[config.mk]
export PLATFORM = ihp-sg13g2
export DESIGN_NAME = imm_ext_pipe_flat
export DESIGN_NICKNAME = d
export VERILOG_FILES = /design/src/rtl/imm_ext_pkg.sv /design/src/rtl/imm_ext_if.sv /design/src/rtl/imm_ext_func.sv /design/src/rtl/imm_ext_pipe.sv /design/src/flat_wrapper.sv
export SDC_FILE = /design/constraint.sdc
export NUM_CORES = 1
export LEC_CHECK = 0
export BUFFER_PORTS_ARGS = -buffer_cell sg13g2_buf_2
export CAP_MARGIN = 20
export CELL_PAD_IN_SITES_DETAIL_PLACEMENT = 1
export CELL_PAD_IN_SITES_GLOBAL_PLACEMENT = 2
export CORE_MARGIN = 24
export CORE_UTILIZATION = 38
export CTS_CLUSTER_SIZE = 5
export DETAILED_ROUTE_END_ITERATION = 10
export PLACE_DENSITY_LB_ADDON = 0.1
export REMOVE_ABC_BUFFERS = 1
export SLEW_MARGIN = 25
export SYNTH_ARGS = -nofsm -noshare
export SYNTH_HDL_FRONTEND = slang
export SYNTH_SLANG_ARGS = --single-unit
[constraint.sdc]
create_clock -name clk -period 1.8 [get_ports clk]
set_clock_uncertainty 0.2 [all_clocks]
set_input_delay 0.18 -clock clk [delete_from_list [all_inputs] [get_ports clk]]
set_output_delay 0.18 -clock clk [all_outputs]
set_load 0.005 [all_outputs]
[src/rtl/imm_ext_pkg.sv]
// -----------------------------------------------------------------------------
// imm_ext_pkg
// Shared types for the immediate-extender pipeline stage.
//   imm_mode_e  : extension mode carried alongside each immediate
//                 (SIGN, ZERO, UPPER for LUI placement, BOFS for branch offsets).
//   occ_state_e : occupancy of the two-entry output buffer. This is also the
//                 FSM state of imm_ext_pipe.
// No ports; the other files bring it in with import imm_ext_pkg::*.
// -----------------------------------------------------------------------------
package imm_ext_pkg;

  typedef enum logic [1:0] {
    MODE_SIGN  = 2'b00,
    MODE_ZERO  = 2'b01,
    MODE_UPPER = 2'b10,
    MODE_BOFS  = 2'b11
  } imm_mode_e;

  typedef enum logic [1:0] {
    ST_EMPTY = 2'b00,
    ST_ONE   = 2'b01,
    ST_FULL  = 2'b10
  } occ_state_e;

  localparam int CNT_W = 32;

endpackage

[src/rtl/imm_ext_if.sv]
// -----------------------------------------------------------------------------
// imm_ext_if
// Bundles the input and output handshakes of the immediate-extender stage.
//   in_valid/in_ready/in_imm/in_mode : decode -> stage
//   out_valid/out_ready/out_data     : stage -> execute
// Modports:
//   slave  : the pipeline stage (consumes the in channel, produces the out channel)
//   master : the surrounding logic, i.e. the producer plus the consumer
//
// Handshake rules, the same on both channels: a transfer happens on a rising
// clk edge where valid and ready are both 1. Once valid is raised it stays
// high, and the payload stays unchanged, until that transfer. ready may change
// in any cycle and does not depend combinationally on valid.
// -----------------------------------------------------------------------------
interface imm_ext_if #(
  parameter int IN_W  = 16,
  parameter int OUT_W = 32
);
  logic             in_valid;
  logic             in_ready;
  logic [IN_W-1:0]  in_imm;
  logic [1:0]       in_mode;
  logic             out_valid;
  logic             out_ready;
  logic [OUT_W-1:0] out_data;

  modport slave (
    input  in_valid, in_imm, in_mode, out_ready,
    output in_ready, out_valid, out_data
  );

  modport master (
    output in_valid, in_imm, in_mode, out_ready,
    input  in_ready, out_valid, out_data
  );
endinterface

[src/rtl/imm_ext_func.sv]
// -----------------------------------------------------------------------------
// imm_ext_func
// Purely combinational immediate extender.
//   imm  [IN_W]  : raw immediate field
//   mode [2]     : imm_mode_e encoding
//   ext  [OUT_W] : extended result
// SIGN  : sign-extend to OUT_W.
// ZERO  : zero-extend to OUT_W.
// UPPER : imm in the top IN_W bits, zeros below. The concatenation is exactly
//         OUT_W wide, so the result is always the top OUT_W bits.
// BOFS  : SIGN result shifted left by 2. The two MSBs shifted out are dropped.
// -----------------------------------------------------------------------------
module imm_ext_func
  import imm_ext_pkg::*;
#(
  parameter int IN_W  = 16,
  parameter int OUT_W = 32
) (
  input  logic [IN_W-1:0]  imm,
  input  logic [1:0]       mode,
  output logic [OUT_W-1:0] ext
);

  logic [OUT_W-1:0] sign_ext;
  logic [OUT_W-1:0] zero_ext;
  logic [OUT_W-1:0] upper_ext;

  assign sign_ext  = {{(OUT_W-IN_W){imm[IN_W-1]}}, imm};
  assign zero_ext  = {{(OUT_W-IN_W){1'b0}}, imm};
  assign upper_ext = {imm, {(OUT_W-IN_W){1'b0}}};

  always_comb begin
    ext = sign_ext;
    case (imm_mode_e'(mode))
      MODE_SIGN:  ext = sign_ext;
      MODE_ZERO:  ext = zero_ext;
      MODE_UPPER: ext = upper_ext;
      MODE_BOFS:  ext = sign_ext << 2;
      default:    ext = sign_ext;
    endcase
  end

endmodule

[src/rtl/imm_ext_pipe.sv]
// -----------------------------------------------------------------------------
// imm_ext_pipe
// One registered pipeline stage that extends the decode immediate for the ALU
// B-mux and the branch adder. A two-entry skid buffer (main_q and skid_q) lets
// in_ready come straight from a flop while still sustaining one transfer per
// cycle under back-pressure.
// Ports:
//   clk       : single clock, rising edge
//   rst_n     : synchronous, active-low reset
//   bus       : imm_ext_if.slave (in_valid/in_ready/in_imm/in_mode,
//               out_valid/out_ready/out_data)
//   xfer_cnt  : 32-bit count of output transfers, wraps; only present when
//               IMM_EXT_CNT_EN is defined
//   dbg_state : current buffer occupancy (FSM state)
// Optional feature macro: IMM_EXT_CNT_EN.
// Parameters: IN_W (immediate width), OUT_W (result width, must be >= IN_W+2).
// -----------------------------------------------------------------------------
module imm_ext_pipe
  import imm_ext_pkg::*;
#(
  parameter int IN_W  = 16,
  parameter int OUT_W = 32
) (
  input  logic             clk,
  input  logic             rst_n,
  imm_ext_if.slave         bus,
`ifdef IMM_EXT_CNT_EN
  output logic [CNT_W-1:0] xfer_cnt,
`endif
  output occ_state_e       dbg_state
);

  // BOFS needs two bits of headroom above the sign-extended immediate.
  generate
    if (OUT_W < IN_W + 2) begin : g_bad_width
      $error("imm_ext_pipe: OUT_W must be at least IN_W+2");
    end
  endgenerate

  occ_state_e       state_q;
  logic             in_ready_q;
  logic [OUT_W-1:0] main_q;
  logic [OUT_W-1:0] skid_q;
  logic [OUT_W-1:0] ext;
  logic             out_valid;
  logic             in_fire;
  logic             out_fire;

  // The immediate is extended on the way in, so both buffer entries hold
  // final results and in_mode only matters in the cycle of an input transfer.
  imm_ext_func #(
    .IN_W  (IN_W),
    .OUT_W (OUT_W)
  ) u_func (
    .imm  (bus.in_imm),
    .mode (bus.in_mode),
    .ext  (ext)
  );

  assign out_valid     = (state_q != ST_EMPTY);
  assign in_fire       = bus.in_valid & in_ready_q;
  assign out_fire      = out_valid & bus.out_ready;
  assign bus.in_ready  = in_ready_q;
  assign bus.out_valid = out_valid;
  assign bus.out_data  = main_q;
  assign dbg_state     = state_q;

  // in_ready_q always gets the ready value implied by the state being entered,
  // so it is 0 exactly while the buffer is FULL. After reset it comes back
  // from EMPTY on the first edge with rst_n high.
  always_ff @(posedge clk) begin
    if (!rst_n) begin
      state_q    <= ST_EMPTY;
      in_ready_q <= 1'b0;
      main_q     <= '0;
      skid_q     <= '0;
    end else begin
      case (state_q)
        ST_EMPTY: begin
          in_ready_q <= 1'b1;
          if (in_fire) begin
            main_q  <= ext;
            state_q <= ST_ONE;
          end
        end
        ST_ONE: begin
          if (in_fire && out_fire) begin
            main_q     <= ext;
            in_ready_q <= 1'b1;
          end else if (in_fire) begin
            // The consumer stalled, so the new entry waits behind main_q.
            skid_q     <= ext;
            state_q    <= ST_FULL;
            in_ready_q <= 1'b0;
          end else if (out_fire) begin
            state_q    <= ST_EMPTY;
            in_ready_q <= 1'b1;
          end else begin
            in_ready_q <= 1'b1;
          end
        end
        ST_FULL: begin
          if (out_fire) begin
            main_q     <= skid_q;
            state_q    <= ST_ONE;
            in_ready_q <= 1'b1;
          end else begin
            in_ready_q <= 1'b0;
          end
        end
        default: begin
          state_q    <= ST_EMPTY;
          in_ready_q <= 1'b0;
        end
      endcase
    end
  end

`ifdef IMM_EXT_CNT_EN
  // Wraps naturally from all-ones to zero.
  always_ff @(posedge clk) begin
    if (!rst_n) begin
      xfer_cnt <= '0;
    end else if (out_fire) begin
      xfer_cnt <= xfer_cnt + 32'd1;
    end
  end
`endif

endmodule
[src/flat_wrapper.sv]
// flat-port wrapper written by rule: the top's interface ports become plain ports
module imm_ext_pipe_flat import imm_ext_pkg::*;
#(
  parameter int IN_W  = 16,
  parameter int OUT_W = 32
)
  (clk, rst_n, dbg_state, bus_in_valid, bus_in_imm, bus_in_mode, bus_out_ready, bus_in_ready, bus_out_valid, bus_out_data);
  imm_ext_if #(.IN_W(IN_W), .OUT_W(OUT_W)) bus_i ();
  input  logic clk;
  input  logic rst_n;
  output occ_state_e dbg_state;
  input wire logic [$bits(bus_i.in_valid)-1:0] bus_in_valid;
  input wire logic [$bits(bus_i.in_imm)-1:0] bus_in_imm;
  input wire logic [$bits(bus_i.in_mode)-1:0] bus_in_mode;
  input wire logic [$bits(bus_i.out_ready)-1:0] bus_out_ready;
  output wire logic [$bits(bus_i.in_ready)-1:0] bus_in_ready;
  output wire logic [$bits(bus_i.out_valid)-1:0] bus_out_valid;
  output wire logic [$bits(bus_i.out_data)-1:0] bus_out_data;
  assign bus_i.in_valid = bus_in_valid;
  assign bus_i.in_imm = bus_in_imm;
  assign bus_i.in_mode = bus_in_mode;
  assign bus_i.out_ready = bus_out_ready;
  assign bus_in_ready = bus_i.in_ready;
  assign bus_out_valid = bus_i.out_valid;
  assign bus_out_data = bus_i.out_data;
  imm_ext_pipe #(.IN_W(IN_W), .OUT_W(OUT_W)) u_core (.clk(clk), .rst_n(rst_n), .bus(bus_i), .dbg_state(dbg_state));
endmodule
[ihp-sg13g2_excerpts/config.mk]
# From ihp-sg13g2/config.mk (excerpt)
# A value set with ?= is a default, which the design's own settings replace.
export DONT_USE_CELLS += \
sg13g2_lgcp_1 \
sg13g2_sighold \
sg13g2_slgcp_1 \
sg13g2_dfrbp_2
export IO_PLACER_V ?= Metal2
export IO_PLACER_H ?= Metal3
export CORE_MARGIN ?= 17.5
export PLACE_DENSITY ?= 0.65
export MIN_ROUTING_LAYER    ?= Metal2
export MAX_ROUTING_LAYER    ?= Metal5
[ihp-sg13g2_excerpts/tech.lef]
# From ihp-sg13g2/lef/sg13g2_tech.lef (excerpt)
LAYER Metal1
  TYPE ROUTING ;
  DIRECTION HORIZONTAL ;
  PITCH 0.42 ;
  WIDTH 0.16 ;
END Metal1
LAYER Metal2
  TYPE ROUTING ;
  DIRECTION VERTICAL ;
  PITCH 0.48 ;
  WIDTH 0.20 ;
END Metal2
LAYER Metal3
  TYPE ROUTING ;
  DIRECTION HORIZONTAL ;
  PITCH 0.42 ;
  WIDTH 0.20 ;
END Metal3
LAYER Metal4
  TYPE ROUTING ;
  DIRECTION VERTICAL ;
  PITCH 0.48 ;
  WIDTH 0.20 ;
END Metal4
LAYER Metal5
  TYPE ROUTING ;
  DIRECTION HORIZONTAL ;
  PITCH 0.42 ;
  WIDTH 0.20 ;
END Metal5
# From ihp-sg13g2/lef/sg13g2_stdcell.lef (excerpt)
SITE CoreSite
  CLASS CORE ;
  SIZE 0.48 BY 3.78 ;
END CoreSite
[ihp-sg13g2_excerpts/setRC.tcl]
# From ihp-sg13g2/setRC.tcl (excerpt)
# kohm/um and pF/um, for estimates until the routed wires are extracted.
set_layer_rc -layer Metal2 -resistance 2.53519E-03 -capacitance 1.69121E-04
set_layer_rc -layer Metal3 -resistance 1.54329E-03 -capacitance 1.82832E-04
set_layer_rc -layer Metal4 -resistance 6.31424E-04 -capacitance 1.66454E-04
set_layer_rc -layer Metal5 -resistance 6.84051E-04 -capacitance 8.57431E-05
set_wire_rc -signal -resistance 2.07259E-03 -capacitance 1.73072E-04
set_wire_rc -clock -resistance 2.48603E-03 -capacitance 1.44812E-04
[ihp-sg13g2_excerpts/cells.lib]
/* An excerpt, not the whole library; the values are those that the flow read. Cells: for some kinds
   of gate, the type with the most instances after synthesis of the first run. Some cells of the
   worst setup path after layout of the first run are included. Delay tables are given for some arcs
   of that path. Further tables are examples, with their first few index points only. Everything
   else is left out. */
/* ihp-sg13g2/lib/sg13g2_stdcell_typ_1p20V_25C.lib */
library (sg13g2_stdcell_typ_1p20V_25C) {
  delay_model : table_lookup;
  capacitive_load_unit (1,pf);
  leakage_power_unit : "1pW";
  time_unit : "1ns";
  voltage_unit : "1V";
  nom_temperature : 25;
  nom_voltage : 1.2;
  operating_conditions (sg13g2_stdcell_typ_1p20V_25C) {
    process : 1;
    temperature : 25;
    voltage : 1.2;
  }
  power_lut_template (POWER_7x7ds1) {
    variable_1 : input_transition_time;
    variable_2 : total_output_net_capacitance;
  }
  lu_table_template (TIMING_DELAY_7x7ds1) {
    variable_1 : input_net_transition;
    variable_2 : total_output_net_capacitance;
  }
  power_lut_template (passive_POWER_7x1ds1) {
    variable_1 : input_transition_time;
  }
  cell (sg13g2_a221oi_1) {
    area : 14.5152;
    cell_leakage_power : 157.856;
    pin (Y) {
      direction : "output";
      function : "!((A1*A2)+(B1*B2)+C1)";
      max_capacitance : 0.3;
    }
    pin (A1) {
      direction : "input";
      capacitance : 0.00296655;
    }
    pin (A2) {
      direction : "input";
      capacitance : 0.00300247;
    }
    pin (B1) {
      direction : "input";
      capacitance : 0.00292453;
    }
    pin (B2) {
      direction : "input";
      capacitance : 0.00302059;
    }
    pin (C1) {
      direction : "input";
      capacitance : 0.0028559;
    }
  }
  cell (sg13g2_buf_1) {
    area : 7.2576;
    pin (X) {
      direction : "output";
      function : "A";
      max_capacitance : 0.3;
      timing () {
        related_pin : "A";
        timing_sense : positive_unate;
        timing_type : combinational;
        cell_fall (TIMING_DELAY_7x7ds1) {
          index_1 ("0.0186, 0.0966, 0.174, 0.3294, 0.6408, 1.263, 2.5074");
          index_2 ("0.001, 0.0234, 0.039, 0.0648, 0.108, 0.18, 0.3");
          values ( \
            "0.0526983, 0.107891, 0.142774, 0.200168, 0.296146, 0.455843, 0.722237", \
            "0.0854813, 0.142136, 0.177085, 0.234525, 0.330515, 0.491617, 0.756459", \
            "0.105421, 0.163464, 0.198522, 0.256115, 0.352066, 0.511884, 0.778005", \
            "0.132725, 0.194589, 0.229552, 0.287209, 0.383192, 0.54323, 0.809102", \
            "0.16867, 0.237272, 0.27227, 0.32979, 0.425438, 0.585066, 0.851331", \
            "0.212305, 0.292907, 0.329177, 0.387075, 0.482603, 0.641712, 0.908017", \
            "0.262584, 0.362418, 0.402889, 0.463657, 0.559591, 0.719389, 0.985341" \
          );
        }
      }
    }
    pin (A) {
      direction : "input";
      capacitance : 0.00226339;
    }
  }
  cell (sg13g2_dfrbpq_1) {
    area : 48.9888;
    cell_leakage_power : 510.516;
    pin (Q) {
      direction : "output";
      function : "IQ";
      max_capacitance : 0.3;
    }
    pin (CLK) {
      direction : "input";
      capacitance : 0.00276968;
      internal_power () {
        rise_power (passive_POWER_7x1ds1) {
          index_1 ("0.0186, 0.0966");
          values ( \
            "0.0110468, 0.0106605" \
          );
        }
      }
    }
    pin (D) {
      direction : "input";
      capacitance : 0.00141962;
    }
    pin (RESET_B) {
      direction : "input";
      capacitance : 0.00508666;
    }
    ff (IQ,IQN) {
      clear : "RESET_B'";
      clocked_on : "CLK";
      next_state : "D";
    }
  }
  cell (sg13g2_inv_1) {
    area : 5.4432;
    cell_leakage_power : 63.0032;
    pin (Y) {
      direction : "output";
      function : "!(A)";
      max_capacitance : 0.3;
    }
    pin (A) {
      direction : "input";
      capacitance : 0.00286745;
    }
  }
  cell (sg13g2_nand3_1) {
    area : 9.072;
    pin (Y) {
      direction : "output";
      function : "!(A*B*C)";
      max_capacitance : 0.3;
      timing () {
        related_pin : "C";
        timing_sense : negative_unate;
        timing_type : combinational;
        cell_fall (TIMING_DELAY_7x7ds1) {
          index_1 ("0.0186, 0.0966, 0.174, 0.3294, 0.6408, 1.263, 2.5074");
          index_2 ("0.001, 0.0234, 0.039, 0.0648, 0.108, 0.18, 0.3");
          values ( \
            "0.0571511, 0.192513, 0.285443, 0.439264, 0.696317, 1.12471, 1.839", \
            "0.0828929, 0.223763, 0.317191, 0.471129, 0.728545, 1.15743, 1.87152", \
            "0.099889, 0.250183, 0.344842, 0.499122, 0.756678, 1.18554, 1.8998", \
            "0.123249, 0.295429, 0.395541, 0.55316, 0.811579, 1.24064, 1.95658", \
            "0.153729, 0.37037, 0.482429, 0.65214, 0.919915, 1.35218, 2.06685", \
            "0.191117, 0.4857, 0.621321, 0.817591, 1.11162, 1.56554, 2.29138", \
            "0.248953, 0.650458, 0.832689, 1.07665, 1.42319, 1.93123, 2.70611" \
          );
        }
      }
    }
    pin (A) {
      direction : "input";
      capacitance : 0.00287977;
    }
    pin (B) {
      direction : "input";
      capacitance : 0.00300949;
    }
    pin (C) {
      direction : "input";
      capacitance : 0.00297917;
    }
  }
  cell (sg13g2_nor2_1) {
    area : 7.2576;
    cell_leakage_power : 82.9235;
    pin (Y) {
      direction : "output";
      function : "!(A+B)";
      max_capacitance : 0.3;
      internal_power () {
        related_pin : "B";
        rise_power (POWER_7x7ds1) {
          index_1 ("0.0186, 0.0966, 0.174");
          index_2 ("0.001, 0.0234, 0.039");
          values ( \
            "0.00214703, 0.00254861, 0.00255102", \
            "0.00206685, 0.00230515, 0.00233929", \
            "0.00221496, 0.00228389, 0.00230219" \
          );
        }
      }
    }
    pin (A) {
      direction : "input";
      capacitance : 0.00304068;
    }
    pin (B) {
      direction : "input";
      capacitance : 0.00291906;
    }
  }
}
## Use of the excerpt's cells after synthesis of the first run

Cells by type:

| library cell | number | area (µm²) |
|---|---|---|
| dfrbpq_1 | 67 | 3282.2 |
| nor2_1 | 62 | 450.0 |
| a221oi_1 | 30 | 435.5 |
| inv_1 | 23 | 125.2 |
| buf_1 | 15 | 108.9 |
| nand3_1 | 1 | 9.1 |
| other types (23) | 167 | 1953.1 |
| all cells | 365 | 6363.9 |

## Worst setup path after layout of the first run, arc by arc

Loads are pin plus wire capacitance. Wire resistance can move a delay away from a plain table lookup.

- Path type: input -> register
- Input arrival: 0.1800 ns

Arcs:

| library cell | arc | edges | wire delay to the input (ns) | input transition (ns) | fanout | load capacitance (pF) | cell delay (ns) |
|---|---|---|---|---|---|---|---|
| dlygate4sd3_1 | A->X | rise->rise | 0.0000 | 0.0001 | 1 | 0.0035 | 0.3440 |
| buf_2 | A->X | rise->rise | 0.0000 | 0.0362 | 6 | 0.0244 | 0.1003 |
| nor2b_2 | B_N->Y | rise->rise | 0.0004 | 0.0595 | 4 | 0.0220 | 0.1604 |
| nand3_1 | C->Y | rise->fall | 0.0002 | 0.1144 | 2 | 0.0110 | 0.1507 |
| buf_1 | A->X | fall->fall | 0.0002 | 0.1316 | 7 | 0.0397 | 0.1877 |
| buf_1 | A->X | fall->fall | 0.0011 | 0.1285 | 6 | 0.0306 | 0.1666 |
| a221oi_1 | A1->Y | fall->rise | 0.0007 | 0.1011 | 1 | 0.0078 | 0.1974 |
| a21o_1 | B1->X | rise->rise | 0.0001 | 0.1622 | 1 | 0.0033 | 0.1120 |

- Data arrival time: 1.6021 ns
- Data required time: 1.8155 ns
- Slack: 0.2134 ns

==> results.env, run 1 <==
STATUS='finished, violations left'
VIOLATIONS='fanout limit'
POST_SYNTHESIS_AVERAGE_CELL_AREA_UM2=17.4
FINAL_LAYOUT_SIZE_SUFFIX_GT1_FRAC=0.174
AREA_DELTA_SYNTH_FINAL_PCT=29.7
CTS_INSERTED_BUFFERS=17
TIMING_HOLD_VIOLATIONS_FINAL=0
CLOCK_PIN_SLEW_OF_THE_REGISTERS_ON_THE_WORST_CASE_SETUP_AND_HOLD_PATHS_NS=0.03
CRIT_PATH_FREQUENT_CELL='buf_1'
TIMING_WORST_SLEW_PIN_VALUE_NS=0.263
CRIT_TYPE='input pin to flop'
SYNTHESIS.INSTANCES=365
YOSYS.CELL_TYPES.COUNT=29
ANTENNA_DIODE_COUNT=0
MOSTFREQUENTLAYOUTCELLS='67 x buf_2, 67 x dfrbpq_1, 67 x tiehi, 62 x nor2_1, 36 x inv_1'
POSTROUTEANTENNANETS=0
LAYOUT_WORST_PATH_CYCLE_SHARE=0.881
CLKLATENCYLATEPIN_NS=0.33
ROUTED-WL-METAL4_UM=204
CLOCK_PATH_BUFFERS=2
GRT_SETUP_UNREPAIRED='no'
DETAILED_PLACE_HPWL_MM=11.3
YOSYS_REGISTER_BITS=67
METAL2WIRELENGTH_MM=7.71
CRITICAL_PATH_BUFFERS_AND_INVERTERS=4
WL_METAL3_MM=6.58
P_LEAK_nW=482
SYNTH_TOP_FLOP_CELL='dfrbpq_1'
CRIT-REG2REG-CAPTURE='u_core.bus.out_data[9]$_SDFFE_PN0P_'
FIRST_GLOBAL_VIAS=3427
TIMING.REG2REG.WORST_PATH_DEPTH=6
DIE_HEIGHT_UM=177
CP.REQUIRED_NS=1.82
FINALWEIGHTEDCONGESTION=0.493
PATH_MAX_FANOUT=7
POST-ROUTE-DRC-COUNT=0
MIN_DELAY_PATH_DEPTH=4
IO_PINS=58
GRT.OVERFLOW.TOTAL=0
CTS_SINKS=67
HOLD_PATH_CLASS='input pin to flop'
CPLARGESTDELAYFAMILY='buffers and inverters'
DELAY_OF_THE_SLOWEST_CELL_ON_THE_WORST_PATH_NS=0.34
MAX_CAP_VIOLATIONS=0
TAP_CELLS=0
MAXSLEWHEADROOM=0.895
MAXIMUM_NUMBER_OF_PINS_ON_ONE_NET_BEFORE_GLOBAL_ROUTE_REPAIR=17
PATH_CELLS='dlygate4sd3_1 -> buf_2 -> nor2b_2 -> nand3_1 -> buf_1 -> buf_1 -> a221oi_1 -> a21o_1'
FINALCOREUTILIZATION=0.513
DRT-TOTAL-WL_MM=14.5
CTS-HTREE-LEVELS=4
TRITONCTS_CLOCK_TREE='done'
CRITPATHCAPTURETYPE='flop'
CTS-ROOT-BUF='buf_4'
TOTAL_COUNT_OF_MAX_TRANSITION_VIOLATIONS_IN_THE_FINAL_REPORT=0
AREA_OF_THE_MAPPED_NETLIST_UM2=6360
FIN_HOLD_WS_NS=0.00718
FIRST_PASS_GRT_WIRE_LENGTH_MM=22.9
VIAS=3087
POWER-PER-CELL-AREA_nW_PER_UM2=425
SYNTH_SEQ_AREA_SHARE=0.516
CRITICAL_PATH.SLOWEST_CELL='dlygate4sd3_1'
POST_DRT_VIA_CELL_RATIO=5.58
LAYOUT.CELLS.NON_FILLER=553
COUNT_OF_INPUT_AND_OUTPUT_BUFFERS=57
REG2REG_SETUP_SLACK_NS=0.28
FP.DIEAREA_UM2=31500
TIMING.FMAX_MHz=630
CRIT_PATH_START='bus_out_ready'
WORST_IR_DROP_VDD_mV=4.29
FINALCRITICALPERIOD_NS=1.59
HOLD_PATH_STARTPOINT='bus_in_imm[5]'
WORST-ENDPOINT-ARRIVAL_NS=1.60
FLOORPLAN.DIE.WIDTH_UM=177
STD_CELL_ROWS=33
CORE-AREA_UM2=16100
CRITICAL_PATH.STARTPOINT_TYPE='input pin'
INITIAL_CORE_UTILIZATION=0.395
POST_DRT_WL_PER_CELL_UM=26.2
CTS-RESIZED-GATES=0
YS_WARN_COUNT=1
GRT_USAGE=0.0644
INITIAL_ANTENNA_VIOLATION_COUNT=0
FINAL_NETS=564
TIMING.HOLD.WORST_ENDPOINT='u_core.skid_q[5]$_SDFFE_PN0P_'
SETUP_VIOL=0
DRT_PASS1_ITERATIONS=4
FANOUT_VIOLATIONS=1
STARTING_DRT_DRC_COUNT=186
R2R_START='u_core.bus.in_ready$_SDFF_PN0_'
COUNT_OF_PLACED_STANDARD_CELLS_INCLUDING_TAPS=505
[worst max-delay path by stage]
| stage | endpoint | slack [ns] | depth (start not counted) |
|---|---|---|---|
| global route | u_core.skid_q[30]$_SDFFE_PN0P_ | 0.14 | 8 |
| detailed placement | u_core.bus.out_data[9]$_SDFFE_PN0P_ | 0.23 | 7 |
| global placement | u_core.bus.out_data[9]$_SDFFE_PN0P_ | 0.25 | 7 |
| floorplan | u_core.bus.out_data[0]$_SDFFE_PN0P_ | -0.12 | 4 |
| finish | u_core.bus.out_data[9]$_SDFFE_PN0P_ | 0.21 | 8 |
| CTS | u_core.bus.out_data[9]$_SDFFE_PN0P_ | 0.22 | 8 |
[registers in the layout, summed over array words and instances (netlist names)]
name / flops
u_core.bus.in_ready: 1
u_core.bus.out_data: 32
u_core.dbg_state: 2
u_core.skid_q: 32
[power by group]
group	total (mW)	internal (mW)	switching (mW)
Combinational	0.273	0.125	0.147
Clock	1.14	0.691	0.451
Sequential	2.09	2.08	0.0163
[final cells by class]
cell class | instances | area [um^2]
Timing Repair Buffer | 124 | 1260
Clock buffer | 17 | 392
Fill cell | 1106 | 7850
Multi-Input combinational cell | 241 | 2630
Inverter | 24 | 132
Tie cell | 67 | 486
Clock inverter | 13 | 70.8
Sequential cell | 67 | 3280
[what timing repair did]
item / 4_1_cts / 5_1_grt
setup buffers: 0 / 0
hold buffers: 17 / 1
hold endpoints to repair: 16 / 1
[per-layer routing]
metal | up-vias | part of all wire | track usage
Metal1 | 1649 | - | -
Metal4 | 0 | 0.014 | 0
Metal2 | 1403 | 0.53 | 0.160
Metal3 | 35 | 0.45 | 0.104
Metal5 | - | 0 | 0
[metrics by stage]
| step | setup slack, ns | TNS, ns | instance area (um^2) | total power [mW] |
|---|---|---|---|---|
| floorplan | -0.116 | -2.10 | 6540 | 2.23 |
| global placement | 0.254 | 0 | 7500 | 2.36 |
| detailed placement | 0.233 | 0 | 7500 | 2.36 |
| CTS | 0.217 | 0 | 8240 | 3.54 |
| global route | 0.138 | 0 | 8260 | 3.65 |
| finish | 0.213 | 0 | 8260 | 3.51 |
[Yosys cell counts, types with 2 or more instances]
master,number,area share
o21ai_1,4,0.0057
nand4_1,2,0.0034
dfrbpq_1,67,0.52
nor2_1,62,0.071
a21oi_1,6,0.0086
buf_2,12,0.017
nand3b_1,2,0.0040
buf_8,2,0.0074
nor3_1,17,0.024
nand2b_1,6,0.0086
buf_4,3,0.0068
and3_1,4,0.0080
inv_1,23,0.020
nand2_1,4,0.0046
and2_1,17,0.024
a22oi_1,28,0.048
nor3_2,3,0.0077
a221oi_1,30,0.068
buf_1,15,0.017
nor2b_2,2,0.0040
a21o_1,29,0.058
mux2_1,20,0.057
[kinds of logic after synthesis]
| logic type | after synthesis | synth area share |
|---|---|---|
| other | 1 | 0.00114 |
| AO/OA/AOI/OAI | 97 | 0.188 |
| AND/OR/NAND/NOR | 123 | 0.166 |
| XOR/XNOR | 1 | 0.00228 |
| flip-flops | 67 | 0.516 |
| buffers and inverters | 56 | 0.0693 |
| multiplexers | 20 | 0.0570 |
[worst min-delay path, stage by stage]
cell	delay (ns)
buf_2	0.07
a21oi_1	0.11
mux2_1	0.11
nor2_1	0.03
Power figures use the tool's default switching activity.
==> inputs of run 2 (changes only) <==
- CAP_MARGIN: 20 -> unset
- CORE_UTILIZATION: 38 -> 40
- SYNTH_HIERARCHICAL: unset -> 1
==> run 2 against run 1 <==
The run still ends with fanout limit unresolved. Critical path type unchanged. Clock-buffer cell count is the same. Sequential cell count is the same. Synthesized cell count grew 6.6%. Cell area grew 5.1%.
==> results.env, run 2 <==
STATUS='finished, violations left'
VIOLATIONS='fanout limit'
PATH_MAX_FANOUT=8
CLOCK_POWER_SHARE=0.323
TIMING_HOLD_VIOLATIONS_FINAL=0
YOSYS_REGISTER_BITS=67
YOSYS.CELL_TYPES.COUNT=25
CRITICAL_PATH.STARTPOINT_TYPE='input pin'
DRT_PASS1_ITERATIONS=4
TIMING.FINAL.WS_SETUP_NS=0.208
TOTALPOWERFINAL_mW=3.54
AREA_OF_THE_MAPPED_NETLIST_UM2=7290
FIRST_GLOBAL_VIAS=3517
SYNTHESIS.INSTANCES=389
SYNTHDOMINANTAREACELLTYPE='dfrbpq_1'
FANOUT_VIOLATIONS=1
CLKLATENCYLATEPIN_NS=0.33
SEQ_POWER_SHARE=0.586
DETAILEDPLACE.WORSTSLACK_NS=0.268
YS_WARN_COUNT=5
HOLD_PATH_STARTPOINT='bus_in_imm[1]'
INITIAL_ANTENNA_VIOLATION_COUNT=0
HOLD_PATH_CLASS='input pin to flop'
IO_PINS=58
TAP_CELLS=0
GRT_SETUP_UNREPAIRED='no'
SETUP_VIOL=0
POWER-PER-CELL-AREA_nW_PER_UM2=409
CLOCK_PIN_SLEW_OF_THE_REGISTERS_ON_THE_WORST_CASE_SETUP_AND_HOLD_PATHS_NS=0.03
CELLINTERNALPOWER_mW=2.91
POST_SYNTHESIS_AVERAGE_CELL_AREA_UM2=18.7
DIE_HEIGHT_UM=183
MAXIMUM_NUMBER_OF_PINS_ON_ONE_NET_BEFORE_GLOBAL_ROUTE_REPAIR=17
CP.REQUIRED_NS=1.79
CLOCK_PATH_BUFFERS=2
AREA_OF_ALL_PLACED_CELLS_WITHOUT_FILLERS_UM2=8670
INITIAL_CORE_UTILIZATION=0.408
TIMING.REG2REG.WORST_PATH_DEPTH=6
STD_CELL_ROWS=35
REG2REG_SETUP_SLACK_NS=0.25
FIN_HOLD_WS_NS=0.0169
POST-ROUTE-DRC-COUNT=0
FINAL_COMMON_CELL='mux2_1'
MAXSLEWHEADROOM=0.884
WORST-ENDPOINT-ARRIVAL_NS=1.59
DPL-INSTANCE-AREA_UM2=8150
YOSYS-TOP-CELLS-COUNT='73 x mux2_1, 67 x dfrbpq_1'
STARTING_DRT_DRC_COUNT=154
MOSTFREQUENTLAYOUTCELLS='73 x mux2_1, 67 x dfrbpq_1, 67 x tiehi, 59 x buf_2, 58 x buf_1'
VIAS=3139
POSTROUTEANTENNANETS=0
COUNT_OF_INPUT_AND_OUTPUT_BUFFERS=57
CRITICAL_PATH.SLOWEST_CELL='dlygate4sd3_1'
FINALWEIGHTEDCONGESTION=0.495
SYNTH.AREA.TOP_CELLS='dfrbpq_1 45%, mux2_1 18%, nand4_1 5.1%'
YOSYS.AREA.TOP_TYPE_SHARE=0.450
CRIT_TYPE='input pin to flop'
TOTAL_COUNT_OF_MAX_TRANSITION_VIOLATIONS_IN_THE_FINAL_REPORT=0
CTS-HTREE-LEVELS=4
TIMING.FMAX_MHz=628
GRT.OVERFLOW.TOTAL=0
CRIT-REG2REG-CAPTURE='u_core/bus.out_data[27]$_SDFFE_PN0P_'
AREA_DELTA_SYNTH_FINAL_PCT=19.0
PATH_CELLS='dlygate4sd3_1 -> buf_2 -> nand2b_2 -> nand4_1 -> buf_1 -> buf_1 -> nand4_1 -> o21ai_1'
LAYOUT.FILLER_CELLS=1227
FLOORPLAN.DIE.WIDTH_UM=183
POST_DRT_WL_PER_CELL_UM=26.3
POWER_FRAC_COMB=0.090
SWITCHING_SHARE=0.179
MIN_DELAY_PATH_DEPTH=4
FP.DIEAREA_UM2=33500
FINALCOREUTILIZATION=0.486
FIRST_PASS_GRT_WIRE_LENGTH_MM=23.5
DETAILED_PLACE_HPWL_MM=11.7
TRITONCTS_CLOCK_TREE='done'
P_LEAK_nW=568
TIMING_WORST_SLEW_PIN_VALUE_NS=0.292
POST_CTS.REPAIR.SETUP_BUFFERS=0
CORE-AREA_UM2=17800
SYNTH_TOP_FLOP_CELL='dfrbpq_1'
YOSYS.CELL_COUNT.TOP_TYPE='mux2_1'
GRT_USAGE=0.0626
ANTENNA_DIODE_COUNT=0
DRT-TOTAL-WL_MM=14.9
LAYOUT_WORST_PATH_CYCLE_SHARE=0.885
FINALCRITICALPERIOD_NS=1.59
FINAL_NETS=577
CTS_INSERTED_BUFFERS=17
MAX_CAP_VIOLATIONS=0
CTS_SINKS=67
WORST_IR_DROP_VDD_mV=8.47
CTS-ROOT-BUF='buf_4'
CRITPATHCAPTURETYPE='flop'
TIMING.HOLD.WORST_ENDPOINT='u_core/skid_q[1]$_SDFFE_PN0P_'
SYNTH_SEQ_AREA_SHARE=0.450
R2R_START='u_core/dbg_state[1]$_SDFFE_PN0P_'
DELAY_OF_THE_SLOWEST_CELL_ON_THE_WORST_PATH_NS=0.36
FINAL_LAYOUT_SIZE_SUFFIX_GT1_FRAC=0.155
SWITCHING_POWER_mW=0.635
POST_DRT_VIA_CELL_RATIO=5.55
-- run 2: critical path, delay by kind of cell --
kind / cells / cell delay (ns)
AO/OA/AOI/OAI: 1 / 0.07
buffers and inverters: 4 / 0.94
AND/OR/NAND/NOR: 3 / 0.39
-- run 2: layout make-up --
class                   instances  area (um^2)  area share
inverters                       3         16.3     0.00188
clock buffers                  17          392      0.0452
repair buffers                122         1050       0.120
flip-flops and latches         67         3280       0.378
clock inverters                13         70.8     0.00816
multi-input cells             277         3380       0.390
tie cells                      67          486      0.0561
-- run 2: power groups by stage --
| stage | Sequential, mW | Combinational (mW) | Clock [mW] |
|---|---|---|---|
| after floorplan | 2.10 | 0.173 | 0 |
| after global placement | 2.10 | 0.313 | 0 |
| after detailed placement | 2.10 | 0.317 | 0 |
| after CTS | 2.08 | 0.323 | 1.18 |
| after global routing | 2.08 | 0.359 | 1.25 |
| final | 2.08 | 0.321 | 1.15 |
-- run 2: worst max path at each step --
stage / startpoint / endpoint / slack (ns)
after CTS: bus_out_ready / u_core/bus.out_data[27]$_SDFFE_PN0P_ / 0.24
after detailed placement: bus_out_ready / u_core/bus.out_data[27]$_SDFFE_PN0P_ / 0.27
final: bus_out_ready / u_core/bus.out_data[27]$_SDFFE_PN0P_ / 0.21
after global routing: u_core/dbg_state[1]$_SDFFE_PN0P_ / u_core/bus.out_data[13]$_SDFFE_PN0P_ / 0.13
after floorplan: u_core/dbg_state[1]$_SDFFE_PN0P_ / u_core/bus.out_data[0]$_SDFFE_PN0P_ / -0.28
after global placement: bus_out_ready / u_core/skid_q[31]$_SDFFE_PN0P_ / 0.29
-- run 2: layer usage --
| layer | wire (um) | up-vias | share of wire | global-route usage |
|---|---|---|---|---|
| Metal1 | - | 1691 | - | - |
| Metal4 | 31 | 0 | 0.0021 | 0 |
| Metal2 | 7900 | 1436 | 0.53 | 0.149 |
| Metal5 | 0 | - | 0 | 0 |
| Metal3 | 6970 | 12 | 0.47 | 0.106 |
-- run 2: kinds of logic after synthesis --
family,share of synthesized area
simple gates,0.166
mux,0.201
flops,0.450
compound gates,0.0968
buf+inv,0.0846
other cells,0.000996
-- run 2: metrics by stage --
stage                     instances  TNS, ns
after floorplan                 414    -8.83
after global placement          532        0
after detailed placement        532        0
after CTS                       566        0
after global routing            566        0
final                           566        0
-- run 2: timing repair --
action	in CTS	in global routing
resized for setup	0	0
endpoints found under the hold margin	7	0
hold buffers	4	0
==> inputs of run 3 (changes only) <==
- CELL_PAD_IN_SITES_DETAIL_PLACEMENT: 1 -> 0
- CORE_UTILIZATION: 40 -> 43
- clock period: 1.8 -> 1.95 ns (I/O delays scaled with it)
==> run 3 against run 2 <==
The run still ends with fanout limit unresolved. First-iteration DRC count down 9.1%. Clock power down 9%. Global-route usage up 0.097 points. Worst hold slack better by 0.030 ns. Non-clock buffer count down 1. Register-to-register slack better by 0.08 ns. Largest power group unchanged.
==> results.env, run 3 (synthesis results as in run 2) <==
FP.DIEAREA_UM2=31800
CRIT_TYPE='input pin to flop'
STARTING_DRT_DRC_COUNT=140
POSTROUTEANTENNANETS=0
POST_DRT_VIA_CELL_RATIO=5.54
DELAY_OF_THE_SLOWEST_CELL_ON_THE_WORST_PATH_NS=0.36
MIN_DELAY_PATH_DEPTH=4
CTS-ROOT-BUF='buf_4'
CLKLATENCYLATEPIN_NS=0.33
GRTUSAGEMETAL2=0.155
CTS_INSERTED_BUFFERS=17
TIMING.REG2REG.WORST_PATH_DEPTH=7
AREA_DELTA_SYNTH_FINAL_PCT=18.9
R2R_START='u_core/dbg_state[1]$_SDFFE_PN0P_'
IO_PINS=58
HOLD_PATH_STARTPOINT='bus_in_imm[1]'
CRITPATHCAPTURETYPE='flop'
CTS-HTREE-LEVELS=4
INITIAL_CORE_UTILIZATION=0.449
CRIT-REG2REG-CAPTURE='u_core/bus.out_data[29]$_SDFFE_PN0P_'
GRT_UTIL_METAL3=0.105
GRT-BUSIEST-LAYER='Metal2'
DETAILEDPLACE.WORSTSLACK_NS=0.323
COUNT_OF_INPUT_AND_OUTPUT_BUFFERS=57
FIRST_PASS_GRT_WIRE_LENGTH_MM=22.5
MAX_CAP_VIOLATIONS=0
TOTALPOWERFINAL_mW=3.26
CLOCK_PATH_BUFFERS=2
GRT_USE_METAL4=0
DIE_HEIGHT_UM=178
FINAL_LAYOUT_SIZE_SUFFIX_GT1_FRAC=0.165
TAP_CELLS=0
PATH_CELLS='dlygate4sd3_1 -> buf_2 -> nand2b_2 -> nand4_1 -> buf_1 -> buf_1 -> buf_1 -> nand4_1 -> o21ai_1'
STD_CELL_ROWS=33
CRIT_PATH_FREQUENT_CELL='buf_1'
MOSTFREQUENTLAYOUTCELLS='73 x mux2_1, 67 x dfrbpq_1, 67 x tiehi, 64 x buf_2, 52 x buf_1'
ANTENNA_DIODE_COUNT=0
GRT.OVERFLOW.TOTAL=0
TRITONCTS_CLOCK_TREE='done'
STATUS='finished, violations left'
MAXIMUM_NUMBER_OF_PINS_ON_ONE_NET_BEFORE_GLOBAL_ROUTE_REPAIR=17
FIRST_GLOBAL_VIAS=3400
WORST_IR_DROP_VDD_mV=4.06
GRT_SETUP_UNREPAIRED='no'
INITIAL_ANTENNA_VIOLATION_COUNT=0
POST_DRT_WL_PER_CELL_UM=25.4
P_LEAK_nW=513
VIOLATIONS='fanout limit'
PATH_MAX_FANOUT=8
TOTAL_COUNT_OF_MAX_TRANSITION_VIOLATIONS_IN_THE_FINAL_REPORT=0
FLOORPLAN.DIE.WIDTH_UM=178
WORST-ENDPOINT-ARRIVAL_NS=1.68
CP.REQUIRED_NS=1.95
TIMING.HOLD.WORST_ENDPOINT='u_core/skid_q[1]$_SDFFE_PN0P_'
HOLD_PATH_CLASS='input pin to flop'
POWER-PER-CELL-AREA_nW_PER_UM2=376
CTS_SINKS=67
LAYOUT_WORST_PATH_CYCLE_SHARE=0.860
TIMING.FMAX_MHz=596
DETAILED_PLACE_HPWL_MM=11.4
FINALCOREUTILIZATION=0.534
REG2REG_SETUP_SLACK_NS=0.33
CLOCK_PIN_SLEW_OF_THE_REGISTERS_ON_THE_WORST_CASE_SETUP_AND_HOLD_PATHS_NS=0.03
SETUP_VIOL=0
TIMING_WORST_SLEW_PIN_VALUE_NS=0.368
FINAL_NETS=576
CRITICAL_PATH.SLOWEST_CELL='dlygate4sd3_1'
TIMING_HOLD_VIOLATIONS_FINAL=0
FINALWEIGHTEDCONGESTION=0.483
CORE-AREA_UM2=16200
VIAS=3129
MAXSLEWHEADROOM=0.853
DRT-TOTAL-WL_MM=14.3
CRITICAL_PATH.STARTPOINT_TYPE='input pin'
GRT_USAGE=0.0636
TIMING.FINAL.WS_SETUP_NS=0.272
POST-ROUTE-DRC-COUNT=0
FANOUT_VIOLATIONS=1
FINAL_COMMON_CELL='mux2_1'
DRT_PASS1_ITERATIONS=4
FINALCRITICALPERIOD_NS=1.68
-- run 3: timing repair --
item                                   4_1_cts  5_1_grt
setup buffers                                0        0
endpoints found under the hold margin        8        0
resized for setup                            0        0
hold buffers                                 4        0
-- run 3: how the worst max path moves through the flow --
stage                                          start                                    to  slack (ns)  cells after the start
floorplan           u_core/dbg_state[1]$_SDFFE_PN0P_   u_core/bus.out_data[0]$_SDFFE_PN0P_       -0.13                      4
global placement                       bus_out_ready        u_core/skid_q[15]$_SDFFE_PN0P_        0.35                      6
detailed placement                     bus_out_ready  u_core/bus.out_data[29]$_SDFFE_PN0P_        0.32                      8
CTS                                    bus_out_ready  u_core/bus.out_data[29]$_SDFFE_PN0P_        0.29                      9
global route                           bus_out_ready   u_core/bus.out_data[9]$_SDFFE_PN0P_        0.18                      9
finish                                 bus_out_ready  u_core/bus.out_data[29]$_SDFFE_PN0P_        0.27                      9
-- run 3: metal layers --
layer   vias up  wire length (um)
Metal4        0               144
Metal5        -                 0
Metal1     1690                 -
Metal2     1414              7640
Metal3       25              6550
-- run 3: cell type report --
| class | instances | area [um^2] |
|---|---|---|
| multi-input combinational | 277 | 3380 |
| inverter | 3 | 16.3 |
| fill | 941 | 7560 |
| clock inverter | 13 | 70.8 |
| tie | 67 | 486 |
| timing repair buffer | 121 | 1040 |
| sequential | 67 | 3280 |
| clock buffer | 17 | 392 |
-- run 3: through the flow --
stage               instance area [um^2]  hold WS, ns  TNS (ns)  instances
floorplan                           7170       0.0752     -4.01        414
global placement                    8140       0.0796         0        531
detailed placement                  8140       0.0844         0        531
CTS                                 8670       0.0284         0        565
global route                        8670       0.0344         0        565
finish                              8670       0.0473         0        565
-- run 3: where the power goes --
group | switching (mW) | total (mW) | internal (mW)
clock | 0.414 | 1.05 | 0.638
sequential | 0.0138 | 1.92 | 1.90
combinational | 0.150 | 0.291 | 0.141
-- run 3: worst max-delay path: cells and delay by family --
family / cells / cell delay, ns
simple gates: 3 / 0.37
compound gates: 1 / 0.06
buf+inv: 5 / 1.06
